===== config.mk =====
export PLATFORM = asap7
export DESIGN_NAME = mul_share_ctrl
export DESIGN_NICKNAME = d
export VERILOG_FILES = /design/src/rtl/mul_share_ctrl.sv
export SDC_FILE = /design/constraint.sdc
export NUM_CORES = 1
export LEC_CHECK = 0
export ABC_AREA = 1
export BUFFER_PORTS_ARGS = -buffer_cell BUFx4_ASAP7_75t_R
export CORE_AREA = 1 1 8 6.9
export CORNER = WC
export CTS_BUF_LIST = BUFx16f_ASAP7_75t_R
export DETAILED_ROUTE_END_ITERATION = 8
export DIE_AREA = 0 0 9 7.9
export PLACE_DENSITY = 0.83
export SETUP_SLACK_MARGIN = 20.0
export SLEW_MARGIN = 0
export SYNTH_ARGS = -nofsm -noshare
export SYNTH_HDL_FRONTEND = slang
export SYNTH_SLANG_ARGS = --single-unit

===== constraint.sdc =====
# times in ps, capacitances in fF
create_clock -name clk -period 1087 [get_ports clk]
set_clock_uncertainty 20 [all_clocks]
set_input_delay 326.1 -clock clk [delete_from_list [all_inputs] [get_ports clk]]
set_output_delay 326.1 -clock clk [all_outputs]
set_load 3 [all_outputs]

===== src/rtl/mul_share_ctrl.sv =====
// Round-robin sequencer for one shared multi-cycle signed multiplier.
// Two requesters, operands held for the multiplier's latency, responses tagged with requester ID.
module mul_share_ctrl #(
  parameter int AW  = 4,
  parameter int PW  = 7,
  parameter int LAT = 5
) (
  input  logic            clk,
  input  logic            rst_n,
  input  logic [1:0]      req_valid,
  output logic [1:0]      req_ready,
  input  logic [2*AW-1:0] req_a,
  input  logic [2*AW-1:0] req_b,
  output logic [AW-1:0]   mul_a,
  output logic [AW-1:0]   mul_b,
  output logic            mul_en,
  input  logic [PW-1:0]   mul_p,
  output logic            rsp_valid,
  input  logic            rsp_ready,
  output logic [PW-1:0]   rsp_p,
  output logic            rsp_id,
  output logic            busy
);

  localparam int CW = $clog2(LAT + 1);

  typedef enum logic [1:0] {
    IDLE = 2'd0,
    RUN  = 2'd1,
    RESP = 2'd2
  } state_e;

  state_e          state_q,     state_d;
  logic [AW-1:0]   mul_a_q,     mul_a_d;
  logic [AW-1:0]   mul_b_q,     mul_b_d;
  logic            mul_en_q,    mul_en_d;
  logic            rsp_valid_q, rsp_valid_d;
  logic [PW-1:0]   rsp_p_q,     rsp_p_d;
  logic            rsp_id_q,    rsp_id_d;
  logic [CW-1:0]   cnt_q,       cnt_d;
  logic            last_id_q,   last_id_d;
  logic            id_q,        id_d;

  logic            gnt_valid;
  logic            gnt_id;

  // Arbitration only happens in IDLE; a tie goes to whoever was not served last.
  always_comb begin
    // NOTE: every always_comb output gets a default first so no latch is inferred.
    gnt_valid = 1'b0;
    gnt_id    = 1'b0;
    if (state_q == IDLE) begin
      case (req_valid)
        2'b01:   begin gnt_valid = 1'b1; gnt_id = 1'b0;       end
        2'b10:   begin gnt_valid = 1'b1; gnt_id = 1'b1;       end
        2'b11:   begin gnt_valid = 1'b1; gnt_id = ~last_id_q; end
        default: ;
      endcase
    end
  end

  assign req_ready = {gnt_valid & gnt_id, gnt_valid & ~gnt_id};

  always_comb begin
    state_d     = state_q;
    mul_a_d     = mul_a_q;
    mul_b_d     = mul_b_q;
    mul_en_d    = mul_en_q;
    rsp_valid_d = rsp_valid_q;
    rsp_p_d     = rsp_p_q;
    rsp_id_d    = rsp_id_q;
    cnt_d       = cnt_q;
    last_id_d   = last_id_q;
    id_d        = id_q;

    unique case (state_q)
      IDLE: begin
        if (gnt_valid) begin
          mul_a_d   = gnt_id ? req_a[2*AW-1:AW] : req_a[AW-1:0];
          mul_b_d   = gnt_id ? req_b[2*AW-1:AW] : req_b[AW-1:0];
          id_d      = gnt_id;
          last_id_d = gnt_id;
          cnt_d     = '0;
          mul_en_d  = 1'b1;
          state_d   = RUN;
        end
      end
      RUN: begin
        // Capture one edge after the count reaches LAT, giving LAT+1 cycles of settling.
        if (cnt_q == CW'(LAT)) begin
          rsp_p_d     = mul_p;
          rsp_id_d    = id_q;
          rsp_valid_d = 1'b1;
          mul_en_d    = 1'b0;
          state_d     = RESP;
        end else begin
          cnt_d = cnt_q + 1'b1;
        end
      end
      RESP: begin
        if (rsp_ready) begin
          rsp_valid_d = 1'b0;
          state_d     = IDLE;
        end
      end
      default: state_d = IDLE;
    endcase
  end

  always_ff @(posedge clk or negedge rst_n) begin
    if (!rst_n) begin
      state_q     <= IDLE;
      mul_a_q     <= '0;
      mul_b_q     <= '0;
      mul_en_q    <= 1'b0;
      rsp_valid_q <= 1'b0;
      rsp_p_q     <= '0;
      rsp_id_q    <= 1'b0;
      cnt_q       <= '0;
      last_id_q   <= 1'b1;
      id_q        <= 1'b0;
    end else begin
      // NOTE: non-blocking assignments so all flops update together from pre-edge values.
      state_q     <= state_d;
      mul_a_q     <= mul_a_d;
      mul_b_q     <= mul_b_d;
      mul_en_q    <= mul_en_d;
      rsp_valid_q <= rsp_valid_d;
      rsp_p_q     <= rsp_p_d;
      rsp_id_q    <= rsp_id_d;
      cnt_q       <= cnt_d;
      last_id_q   <= last_id_d;
      id_q        <= id_d;
    end
  end

  assign mul_a     = mul_a_q;
  assign mul_b     = mul_b_q;
  assign mul_en    = mul_en_q;
  assign rsp_valid = rsp_valid_q;
  assign rsp_p     = rsp_p_q;
  assign rsp_id    = rsp_id_q;
  assign busy      = (state_q != IDLE);

endmodule


===== asap7_excerpts/config.mk =====
# Some lines of asap7/config.mk
# A value set with ?= is a default, which the design's own settings replace.
export DONT_USE_CELLS          = *x1p*_ASAP7* *xp*_ASAP7*
export DONT_USE_CELLS          += SDF* ICG*
export IO_PLACER_H             ?= M4
export IO_PLACER_V             ?= M5
export MIN_ROUTING_LAYER       ?= M2
export MIN_CLK_ROUTING_LAYER   ?= M4
export MAX_ROUTING_LAYER       ?= M7

===== asap7_excerpts/tech.lef =====
# Some lines of asap7/lef/asap7_tech_1x_201209.lef
LAYER M2
  TYPE ROUTING ;
  DIRECTION HORIZONTAL ;
  WIDTH 0.018 ;
  PITCH 0.045 0.036 ;
END M2
LAYER M3
  TYPE ROUTING ;
  DIRECTION VERTICAL ;
  PITCH 0.036 ;
  WIDTH 0.018 ;
END M3
LAYER M4
  TYPE ROUTING ;
  DIRECTION HORIZONTAL ;
  PITCH 0.048 ;
  WIDTH 0.024 ;
END M4
LAYER M5
  TYPE ROUTING ;
  DIRECTION VERTICAL ;
  PITCH 0.048 ;
  WIDTH 0.024 ;
END M5
LAYER M6
  TYPE ROUTING ;
  DIRECTION HORIZONTAL ;
  PITCH 0.064 ;
  WIDTH 0.032 ;
END M6
LAYER M7
  TYPE ROUTING ;
  DIRECTION VERTICAL ;
  PITCH 0.064 ;
  WIDTH 0.032 ;
  TYPE ROUTING ;
  DIRECTION VERTICAL ;
END M7
# Some lines of asap7/lef/asap7sc7p5t_28_R_1x_220121a.lef
SITE asap7sc7p5t
  CLASS CORE ;
  SIZE 0.054 BY 0.270 ;
END asap7sc7p5t

===== asap7_excerpts/setRC.tcl =====
# Some lines of asap7/setRC.tcl
# kohm/um and fF/um, for estimates until the routed wires are extracted.
set_layer_rc -layer M2 -resistance 4.62311E-02 -capacitance 1.84542E-01
set_layer_rc -layer M3 -resistance 3.63251E-02 -capacitance 1.53955E-01
set_layer_rc -layer M4 -resistance 2.03083E-02 -capacitance 1.89434E-01
set_layer_rc -layer M5 -resistance 1.93005E-02 -capacitance 1.71593E-01
set_layer_rc -layer M6 -resistance 1.18619E-02 -capacitance 1.76146E-01
set_layer_rc -layer M7 -resistance 1.25311E-02 -capacitance 1.47030E-01
set_wire_rc -signal -resistance 3.23151E-02 -capacitance 1.73323E-01
set_wire_rc -clock -resistance 5.13971E-02 -capacitance 1.44549E-01

===== asap7_excerpts/cells.lib =====
/* An excerpt, not the whole library; the values are those that the flow read. It holds, for a
   selection of cell families, the type with the most instances after synthesis of run 1. It also
   covers part of the worst setup path after synthesis of run 1. Delay tables are given for some
   arcs of that path, cut to the rows and columns near its slews and loads. Units and nominal
   conditions, the same in each file, are given once. Everything else is left out. */
/* asap7/lib/NLDM/asap7sc7p5t_INVBUF_RVT_SS_nldm_220122.lib.gz */
library (asap7sc7p5t_INVBUF_RVT_SS_nldm_211120) {
  delay_model : table_lookup;
  capacitive_load_unit (1,ff);
  leakage_power_unit : "1pW";
  time_unit : "1ps";
  voltage_unit : "1V";
  nom_temperature : 100;
  nom_voltage : 0.63;
  operating_conditions (PVT_0P63V_100C) {
    process : 1;
    temperature : 100;
    voltage : 0.63;
  }
  lu_table_template (delay_template_7x7_x1) {
    variable_1 : input_net_transition;
    variable_2 : total_output_net_capacitance;
  }
  cell (BUFx2_ASAP7_75t_R) {
    area : 0.0729;
    pin (Y) {
      direction : output;
      function : "A";
      max_capacitance : 92.16;
      timing () {
        related_pin : "A";
        timing_sense : positive_unate;
        timing_type : combinational;
        cell_fall (delay_template_7x7_x1) {
          index_1 ("20, 40, 80");
          index_2 ("1.44, 2.88, 5.76");
          values ( \
            "32.9584, 37.607, 45.5072", \
            "39.9892, 44.6455, 52.5143", \
            "51.0861, 56.051, 64.2226" \
          );
        }
      }
    }
    pin (A) {
      direction : input;
      capacitance : 0.5065;
    }
  }
  cell (INVx1_ASAP7_75t_R) {
    area : 0.04374;
    leakage_power () {
      value : 707.158;
    }
    pin (Y) {
      direction : output;
      function : "!A";
      max_capacitance : 46.08;
      timing () {
        related_pin : "A";
        timing_sense : negative_unate;
        timing_type : combinational;
        cell_fall (delay_template_7x7_x1) {
          index_1 ("5, 10");
          index_2 ("0.72, 1.44");
          values ( \
            "8.10077, 11.6397", \
            "10.0385, 13.475" \
          );
        }
      }
    }
    pin (A) {
      direction : input;
      capacitance : 0.578766;
    }
  }
}
/* asap7/lib/NLDM/asap7sc7p5t_OA_RVT_SS_nldm_211120.lib.gz */
library (asap7sc7p5t_OA_RVT_SS_nldm_211120) {
  lu_table_template (delay_template_7x7_x1) {
    variable_1 : input_net_transition;
    variable_2 : total_output_net_capacitance;
  }
  cell (OAI21x1_ASAP7_75t_R) {
    area : 0.11664;
    leakage_power () {
      value : 1909.21;
    }
    pin (Y) {
      direction : output;
      function : "(!A1 * !A2) + (!B)";
      max_capacitance : 46.08;
      timing () {
        related_pin : "A2";
        timing_sense : negative_unate;
        timing_type : combinational;
        cell_rise (delay_template_7x7_x1) {
          index_1 ("10, 20, 40");
          index_2 ("2.88, 5.76, 11.52");
          values ( \
            "30.1969, 48.4706, 84.9119", \
            "32.7193, 51.0865, 87.5827", \
            "37.8724, 56.1437, 92.663" \
          );
        }
      }
    }
    pin (A1) {
      direction : input;
      capacitance : 1.02824;
    }
    pin (A2) {
      direction : input;
      capacitance : 0.874367;
    }
    pin (B) {
      direction : input;
      capacitance : 1.16756;
    }
  }
}
/* asap7/lib/NLDM/asap7sc7p5t_SEQ_RVT_SS_nldm_220123.lib */
library (asap7sc7p5t_SEQ_RVT_SS_nldm_220123) {
  cell (DFFASRHQNx1_ASAP7_75t_R) {
    area : 0.37908;
    leakage_power () {
      value : 4004.39;
    }
    pin (QN) {
      direction : output;
      function : "IQN";
      max_capacitance : 46.08;
    }
    pin (CLK) {
      direction : input;
      capacitance : 0.433982;
    }
    pin (D) {
      direction : input;
      capacitance : 0.527811;
    }
    pin (RESETN) {
      direction : input;
      capacitance : 0.704025;
    }
    pin (SETN) {
      direction : input;
      capacitance : 1.02641;
    }
    ff (IQN,IQNN) {
      clear : "!SETN";
      clocked_on : "CLK";
      next_state : "!D";
      preset : "!RESETN";
    }
  }
}
/* asap7/lib/NLDM/asap7sc7p5t_SIMPLE_RVT_SS_nldm_211120.lib.gz */
library (asap7sc7p5t_SIMPLE_RVT_SS_nldm_211120) {
  lu_table_template (delay_template_7x7_x1) {
    variable_1 : input_net_transition;
    variable_2 : total_output_net_capacitance;
  }
  cell (NAND2x1_ASAP7_75t_R) {
    area : 0.08748;
    leakage_power () {
      value : 1019.9;
    }
    pin (Y) {
      direction : output;
      function : "(!A) + (!B)";
      max_capacitance : 46.08;
    }
    pin (A) {
      direction : input;
      capacitance : 0.924899;
    }
    pin (B) {
      direction : input;
      capacitance : 0.924444;
    }
  }
  cell (NOR2x1_ASAP7_75t_R) {
    area : 0.08748;
    pin (Y) {
      direction : output;
      function : "(!A * !B)";
      max_capacitance : 46.08;
      timing () {
        related_pin : "B";
        timing_sense : negative_unate;
        timing_type : combinational;
        cell_fall (delay_template_7x7_x1) {
          index_1 ("20, 40, 80");
          index_2 ("2.88, 5.76");
          values ( \
            "26.4083, 40.5106", \
            "33.9297, 48.0459", \
            "46.3748, 63.4005" \
          );
        }
      }
    }
    pin (A) {
      direction : input;
      capacitance : 0.940205;
    }
    pin (B) {
      direction : input;
      capacitance : 0.955654;
    }
  }
}

# Use of the excerpt's cells after synthesis of run 1
# synth_cell_usage
cell	count	area_um2
INVx1	34	1.487
DFFASRHQNx1	25	9.477
OAI21x1	23	2.683
NAND2x1	19	1.662
NOR2x1	18	1.575
BUFx2	4	0.292
other types (14)	38	4.053
total	161	21.228

# Worst setup path after synthesis of run 1, arc by arc
# OpenSTA, ideal clock, no wires.
# synth_path_start
path_type	input-to-output
input_arrival_ps	326.1
# synth_arcs
cell	pins	edge_in_out	input_slew_ps	load_cap_fF	cell_delay_ps	t_out_ps
INVx1	A->Y	rise->fall	0.0	0.87	6.9	333.0
OAI21x1	A2->Y	fall->rise	10.7	4.13	38.3	371.3
NOR2x1	B->Y	rise->fall	74.9	5.28	58.6	429.9
BUFx2	A->Y	fall->fall	77.0	3.00	55.5	485.5
# synth_capture
arrival_ps	485.5
required_ps	740.9
setup_slack_ps	255.4

==> impl_metrics.tcl, run 1 <==
set metrics [dict create \
    ys_seq_elements 25 \
    drc_errors 0 \
    path_clk_slew_ps 16 \
    core_sq_um 39.5 \
    post-cts-setup-buffers 0 \
    status "finished, final reports clean" \
    fin_crit_sh_pct 84.3 \
    grt_overflow 0 \
    cts_tree "built" \
    cp-start-kind "primary input" \
    numCtsBuffers 3 \
    worst_slack_ps 170 \
    layout.nets 261 \
    ctsLongestPathBuffers 2 \
    synth_area_leader_cell "DFFASRHQNx1" \
    yosysSeqAreaShare_pct 44.6 \
    fin_setup_tns_ps 0 \
    critPathKind "primary input to primary output" \
    yosysUniqueCellTypes 20 \
    ioPinCount 49 \
    grt_max_degree 26 \
    cts.repair.resized 0 \
    syn_inst 161 \
    crit_required_ps 741 \
    grt_pass1_vias 1601 \
    design_area_sq_um 29.0 \
    port_buffers 48 \
    slew_violations 0 \
    grt_pass1_wl_um 673 \
    layout-drive-gt1-share_pct 28.4 \
    detail-route-antenna-nets 0 \
    hold_viol_final 0 \
    maxCapViolCount 0 \
    relSlewSlack_pct 45.8 \
    place.gp.congestion 0.526 \
    start_util_pct 53.7 \
    synth_area_leaders "DFFASRHQNx1 45%, OAI21x1 13%, NAND2x1 7.8%, NOR2x1 7.4%, INVx1 7.0%" \
    core.rowCount 21 \
    fin_crit_ps 917 \
    p_leak_uw 0.281 \
    die_w_um 9 \
    viasPerCell 5.68 \
    arrival_ps 571 \
    min_path_type "flop to flop" \
    syn_area_per_cell_sq_um 0.132 \
    wl_per_cell_um 1.47 \
    max_freq_mhz 1090 \
    clock-sinks 25 \
    dp_worst_setup_slack_ps 172 \
    rsz0062_at_grt "no" \
    die_h_um 7.90 \
    max_stage_delay_ps 67 \
    die-area_sq_um 71.1 \
    finalSetupViolCount 0 \
    slowest_stage "BUFx2" \
    drt-initial-drc-count 31 \
    yosysWarnings 1 \
    ir_drop_mv 1.85 \
    post-dp-hpwl_um 324 \
    cts-root-buf "BUFx16f" \
    clk_latency_ps 51 \
    hold_slack_ps 65.8 \
    synth_top_area_share_pct 44.6 \
    crit_buf_inv 5 \
    syn-cell-area_sq_um 21.2 \
    grtUsageTotal_pct 7.47 \
    crit_family "buffers and inverters" \
    cts_hold_buf 0 \
    crit_top_cell "BUFx4" \
    n_fill_cell 187 \
    routed_wl_um 404 \
    firstDrtPassIters 2 \
    cp_max_fo 12 \
    p_per_area_mw_per_mm2 4830 \
    path_cells "BUFx4 > INVx1 > OAI21x1 > BUFx2 > NAND2x2 > INVx2 > BUFx4" \
    endpoint_kind "primary output" \
    antenna_cells 0 \
    place_area_sq_um 27.9 \
    areaGrowthSynthToFinish_pct 36.4 \
    vias 1555 \
    tightest_slew_ps 173 \
    h-tree-depth 1 \
]
==> placed cells by master (no fill, tap or decap) <==
cell type,netlist,routed
NOR2x1,18,18
OAI22x1,1,1
DFFASRHQNx1,25,25
BUFx16f,0,3
BUFx2,4,1
AOI21x1,4,4
INVx1,34,35
OAI21x1,23,23
NAND2x2,2,2
OA21x2,9,9
NAND3x1,1,1
NAND2x1,19,19
TIEHIx1,1,25
INVx2,2,2
AO21x1,1,1
OR3x1,1,1
BUFx4,0,48
NOR2x2,1,1
NOR3x1,3,3
AND3x1,10,10
==> logic make-up after synthesis <==
kind of cell           count (synthesis)  synth area share [%]
AO/OA/AOI/OAI                         38                  20.3
buffers and inverters                 42                  10.0
flip-flops                            25                  44.6
other                                  1                 0.206
AND/OR/NAND/NOR                       55                  24.9
==> stage by stage <==
step	utilization (%)	power, uW	cells
2_1_floorplan	-	98.3	185
3_3_place_gp	70.8	116	270
3_5_place_dp	70.8	118	270
4_1_cts	73.3	141	274
5_1_grt	73.3	145	274
6_report	73.3	140	274
==> layout make-up <==
| class | instances | area [sq um] | share of cell area (%) |
|---|---|---|---|
| Multi-Input combinational cell | 93 | 9.58 | 33.1 |
| Sequential cell | 25 | 9.48 | 32.7 |
| Timing Repair Buffer | 49 | 4.97 | 17.2 |
| Inverter | 36 | 1.60 | 5.54 |
| Tap cell | 42 | 1.22 | 4.23 |
| Tie cell | 25 | 1.09 | 3.78 |
| Clock buffer | 3 | 0.962 | 3.32 |
| Clock inverter | 1 | 0.0437 | 0.151 |
==> report_power, final <==
group | internal [uW] | leakage, uW | switching, uW | total, uW
combinational | 30.6 | 0.196 | 43.7 | 74.5
clock | 15.1 | 0.0216 | 7.30 | 22.4
sequential | 36.2 | 0.0630 | 6.62 | 42.9
==> cell usage after synthesis <==
library cell,n
NAND3x1,1
INVx2,2
AOI21x1,4
NOR3x1,3
OA21x2,9
INVx1,34
AND3x1,10
TIEHIx1,1
OAI22x1,1
NOR2x1,18
NAND2x2,2
BUFx6f,1
DFFASRHQNx1,25
NAND2x1,19
OAI21x1,23
BUFx2,4
OR3x1,1
AO21x1,1
NOR2x2,1
BUFx3,1
==> per-layer routing <==
layer	wire length (um)	GRT usage, %	vias to the layer above	share of wire, %
M1	-	-	610	-
M4	37	2.25	39	9.2
M5	34	3.05	0	8.4
M2	132	15.4	803	33
M7	0	0	-	0
M6	0	0	0	0
M3	200	15.9	103	50
==> flip-flops by register name, summed over array words and instances, names as in the netlist <==
signal     cells
state_q        2
mul_b          4
rsp_valid      1
last_id_q      1
id_q           1
rsp_p          7
cnt_q          3
mul_a          4
rsp_id         1
mul_en         1
==> path summary, 6_finish.rpt <==
check	startpoint	to	slack, ps	depth (start not counted)
hold reg to reg	id_q$_DFFE_PN0P_	id_q$_DFFE_PN0P_	66	1
min in group asynchronous	rst_n	mul_b[0]$_DFFE_PN0P_	271	1
max in group asynchronous	rst_n	last_id_q$_DFFE_PN1P_	722	1
setup reg to reg	state_q[1]$_DFFE_PN0P_	cnt_q[1]$_DFFE_PN0P_	621	5
hold / removal	id_q$_DFFE_PN0P_	id_q$_DFFE_PN0P_	66	1
setup / recovery	req_valid[0]	req_ready[0]	170	7
Power figures use the tool's default switching activity.
==> run 2: changes to the inputs <==
CORE_AREA = 1 1 8.3 7.1   (was 1 1 8 6.9)
DIE_AREA = 0 0 9.3 8.1   (was 0 0 9 7.9)
PLACE_DENSITY = 0.78   (was 0.83)
clock period = 910 ps   (was 1087 ps; I/O delays follow)
==> run 2 against run 1 <==
Against the previous run: sequential share of layout area decreased by 0.15 points; sequential power increased by 19%; clock-buffer cell count unchanged; largest power group unchanged; global-route usage decreased by 0.95 points; register-to-register slack got worse by 180 ps; critical path type unchanged; via count decreased by 2.9%; cell count increased by 1.1%; critical path depth decreased by 1.
==> impl_metrics.tcl, run 2 (same netlist as run 1, synthesis figures left out) <==
set metrics [dict create \
    layout.nets 262 \
    core.rowCount 22 \
    cts-root-buf "BUFx16f" \
    cts.repair.resized 0 \
    critPathKind "primary input to primary output" \
    rr_worst_depth 5 \
    drc_errors 0 \
    reg2reg_from "state_q[0]$_DFFE_PN0P_" \
    place.gp.congestion 0.496 \
    die_w_um 9.30 \
    detail-route-antenna-nets 0 \
    cts_hold_buf 0 \
    vias 1510 \
    grtUsageTotal_pct 6.52 \
    core_sq_um 43.0 \
    mostFrequentLayoutCell "BUFx4" \
    finalSetupViolCount 0 \
    antenna_cells 0 \
    r2r-end "cnt_q[2]$_DFFE_PN0P_" \
    ir_drop_mv 2.15 \
    tightest_slew_ps 168 \
    wl_per_cell_um 1.34 \
    n_fill_cell 251 \
    grt_pass1_vias 1457 \
    fin_crit_ps 779 \
    ctsLongestPathBuffers 2 \
    port_buffers 48 \
    slew_violations 0 \
    status "finished, final reports clean" \
    path_clk_slew_ps 16 \
    start_util_pct 49.4 \
    areaGrowthSynthToFinish_pct 37.0 \
    clk_latency_ps 51 \
    max_freq_mhz 1280 \
    endpoint_kind "primary output" \
    h-tree-depth 1 \
    post-dp-hpwl_um 302 \
    p_leak_uw 0.282 \
    post-cts-setup-buffers 0 \
    p_per_area_mw_per_mm2 5720 \
    grt_pass1_wl_um 630 \
    clock-sinks 25 \
    crit_start "req_valid[0]" \
    rsz0062_at_grt "no" \
    crit_end "req_ready[0]" \
    drt-initial-drc-count 10 \
    largest_register_ffs 7 \
    numCtsBuffers 3 \
    grt_max_degree 26 \
    relSlewSlack_pct 47.6 \
    cts_tree "built" \
    grt_overflow 0 \
    viasPerCell 5.45 \
    firstDrtPassIters 3 \
    arrival_ps 486 \
    ioPinCount 49 \
    hold_viol_final 0 \
    final_cell_mix "48 x BUFx4, 35 x INVx1, 25 x DFFASRHQNx1, 25 x TIEHIx1, 23 x OAI21x1" \
    fin_setup_tns_ps 0 \
    fin_crit_sh_pct 85.6 \
    min_path_type "flop to flop" \
    die-area_sq_um 75.3 \
    maxCapViolCount 0 \
    cp_max_fo 11 \
    routed_wl_um 371 \
    layout-drive-gt1-share_pct 28.8 \
    total_power_uw 166 \
    die_h_um 8.10 \
    crit_required_ps 617 \
    rrSetupSlack_ps 445 \
    cp-start-kind "primary input" \
]
-- run 2: changes by cell type in the layout (fill, tap and decap cells not counted), sizes merged --
| cell | before | now |
|---|---|---|
| BUF | 52 | 53 |
-- run 2: worst min-delay path by stage --
| stage | from | end | slack, ps | depth (start not counted) |
|---|---|---|---|---|
| 2_1_floorplan | rsp_valid$_DFFE_PN0P_ | rsp_valid$_DFFE_PN0P_ | 61 | 1 |
| 3_3_place_gp | rsp_valid$_DFFE_PN0P_ | rsp_valid$_DFFE_PN0P_ | 64 | 1 |
| 3_5_place_dp | rsp_valid$_DFFE_PN0P_ | rsp_valid$_DFFE_PN0P_ | 65 | 1 |
| 4_1_cts | rsp_valid$_DFFE_PN0P_ | rsp_valid$_DFFE_PN0P_ | 65 | 1 |
| 5_1_grt | rsp_valid$_DFFE_PN0P_ | rsp_valid$_DFFE_PN0P_ | 68 | 1 |
| 6_report | rsp_valid$_DFFE_PN0P_ | rsp_valid$_DFFE_PN0P_ | 66 | 1 |
-- run 2: worst max-delay path, stage by stage --
cell and delay, ps:
BUFx4 36, NOR2x1 26, NOR2x2 51, NAND2x2 31, INVx2 22, BUFx4 47
-- run 2: layer usage --
metal | wire length, um | GRT usage (%) | vias to the layer above
M5 | 39 | 4.46 | 0
M2 | 130 | 13.9 | 775
M6 | 0 | 0 | 0
M4 | 35 | 2.32 | 36
M7 | 0 | 0 | -
M1 | - | - | 612
M3 | 166 | 11.7 | 87
-- run 2: cell type report --
cell class                 count  area (sq um)  share of cell area (%)
tie                           25          1.09                    3.76
sequential                    25          9.48                    32.6
multi-input combinational     93          9.58                    32.9
inverter                      36          1.60                    5.51
clock buffer                   3         0.962                    3.31
clock inverter                 1        0.0437                   0.150
timing repair buffer          50          5.04                    17.3
tap                           44          1.28                    4.41
-- run 2: through the flow --
stage	setup WS, ps	cell area [sq um]	util, %	hold WS, ps	instances
2_1_floorplan	185	22.3	-	60.7	185
3_3_place_gp	132	28.1	65.3	64.5	273
3_5_place_dp	129	28.1	65.3	65.1	273
4_1_cts	129	29.1	67.7	65.3	277
5_1_grt	124	29.1	67.7	68.1	277
6_report	131	29.1	67.7	65.6	277
-- run 2: where the power goes --
group          leakage [uW]  internal [uW]  switching, uW  total (uW)
Sequential           0.0630           43.2           7.96        51.2
Clock                0.0216           18.0           8.65        26.7
Combinational         0.198           36.7           51.5        88.4
==> run 3: changes to the inputs <==
GPL_TIMING_DRIVEN = 0   (was not set)
MAX_ROUTING_LAYER = M5   (was not set)
RECOVER_POWER = 25   (was not set)
==> run 3 against run 2 <==
Against the previous run: non-clock buffer count grew 4; highest routed layer unchanged; sequential cell count is the same; worst setup slack lost 31 ps.
==> impl_metrics.tcl, run 3 (same netlist as run 1, synthesis figures left out) <==
set metrics [dict create \
    numCtsBuffers 3 \
    max_freq_mhz 1230 \
    drt-initial-drc-count 22 \
    wl_per_cell_um 1.32 \
    dp_worst_setup_slack_ps 98.3 \
    ir_drop_mv 2.25 \
    rsz0062_at_grt "no" \
    final_cell_mix "47 x BUFx4, 34 x INVx1, 25 x DFFASRHQNx1, 25 x TIEHIx1, 23 x OAI21x1" \
    relSlewSlack_pct 46.7 \
    design_area_sq_um 29.5 \
    grtUsageTotal_pct 8.56 \
    firstDrtPassIters 2 \
    grt_pass1_vias 1462 \
    swShare_pct 40.7 \
    power_frac_clock_pct 16.0 \
    start_util_pct 49.4 \
    cts-root-buf "BUFx16f" \
    p_comb_share_pct 53.8 \
    cts.repair.resized 0 \
    clock-sinks 25 \
    finalSetupViolCount 0 \
    antenna_cells 0 \
    die_w_um 9.30 \
    p_leak_uw 0.290 \
    tightest_slew_ps 171 \
    m2_length_um 133 \
    wl_m4_um 32 \
    grt_pass1_wl_um 646 \
    routed_wl_um 372 \
    endpoint_kind "primary output" \
    status "finished, final reports clean" \
    mostFrequentLayoutCell "BUFx4" \
    viasPerCell 5.50 \
    final_util_pct 68.5 \
    slew_violations 0 \
    p_switching_uw 68.9 \
    wl_m3_um 173 \
    p_per_area_mw_per_mm2 5750 \
    vias 1545 \
    cts_tree "built" \
    path_clk_slew_ps 17 \
    h-tree-depth 1 \
    ctsLongestPathBuffers 2 \
    critPathKind "primary input to primary output" \
    drc_errors 0 \
    n_fill_cell 247 \
    post-dp-hpwl_um 301 \
    place_area_sq_um 28.5 \
    areaGrowthSynthToFinish_pct 38.7 \
    place.gp.congestion 0.523 \
    core.rowCount 22 \
    layout.nets 266 \
    cp_max_fo 6 \
    total_power_uw 169 \
    maxCapViolCount 0 \
    min_path_type "flop to flop" \
    cts_hold_buf 0 \
    worst_slack_ps 100 \
    largest_register_ffs 7 \
    fin_crit_ps 810 \
    fin_setup_tns_ps 0 \
    cp-start-kind "primary input" \
    layout-drive-gt1-share_pct 30.4 \
    clk_latency_ps 51 \
    arrival_ps 517 \
    port_buffers 48 \
    internal-power_uw 100 \
    fin_crit_sh_pct 89.0 \
    detail-route-antenna-nets 0 \
    hold_viol_final 0 \
    crit_required_ps 617 \
    post-cts-setup-buffers 0 \
    seqPwrFrac_pct 30.2 \
    grt_max_degree 26 \
    die_h_um 8.10 \
    die-area_sq_um 75.3 \
    grt_overflow 0 \
    ioPinCount 49 \
    core_sq_um 43.0 \
]
## run 3: cell types whose count changed in the layout (fill, tap and decap cells not counted), sizes merged
cell,delta
BUF,+4
## run 3: per-layer routing
layer  GRT usage, %  vias to the layer above  share of wire (%)
M7                -                        -                  0
M6                -                        0                  0
M5             3.72                        0                8.6
M4             2.48                       38                8.6
M3             12.1                       85                 47
M2             14.2                      802                 36
M1                -                      620                  -
## run 3: final cells by class
cell class / instances / area (sq um) / share of cell area, %
clock buffer: 3 / 0.962 / 3.27
clock inverter: 1 / 0.0583 / 0.198
buffer: 6 / 0.525 / 1.78
multi-input combinational: 93 / 9.58 / 32.5
sequential: 25 / 9.48 / 32.2
inverter: 36 / 1.60 / 5.45
tie: 25 / 1.09 / 3.71
timing repair buffer: 48 / 4.87 / 16.5
tap: 44 / 1.28 / 4.36
## run 3: through the flow
step                      hold slack (ps)  std cells
after floorplan                      60.7        185
after global placement               62.9        277
after detailed placement             63.6        277
after CTS                            63.5        281
after global routing                 66.1        281
final                                63.2        281
## run 3: power by group through the flow
stage               Clock (uW)  Sequential (uW)  Combinational [uW]
finish                    27.0             51.2                91.1
global route              27.9             52.0                95.9
CTS                       27.3             51.2                92.0
detailed placement           0             51.7                91.8
global placement             0             51.5                91.1
floorplan                    0             50.7                66.6
## run 3: worst paths after layout
path / startpoint / endpoint / slack, ps / cells after the start
min reg2reg: rsp_valid$_DFFE_PN0P_ / rsp_valid$_DFFE_PN0P_ / 63 / 1
max: req_valid[0] / req_ready[1] / 100 / 6
min: rsp_valid$_DFFE_PN0P_ / rsp_valid$_DFFE_PN0P_ / 63 / 1
max in group asynchronous: rst_n / last_id_q$_DFFE_PN1P_ / 557 / 1
min in group asynchronous: rst_n / rsp_valid$_DFFE_PN0P_ / 230 / 1
max reg2reg: state_q[0]$_DFFE_PN0P_ / mul_b[3]$_DFFE_PN0P_ / 500 / 6
## run 3: worst max-delay path: stages
cell     delay [ps]
BUFx4            29
INVx1            13
OAI21x1          42
NOR2x1           66
BUFx2            49
BUFx4            43
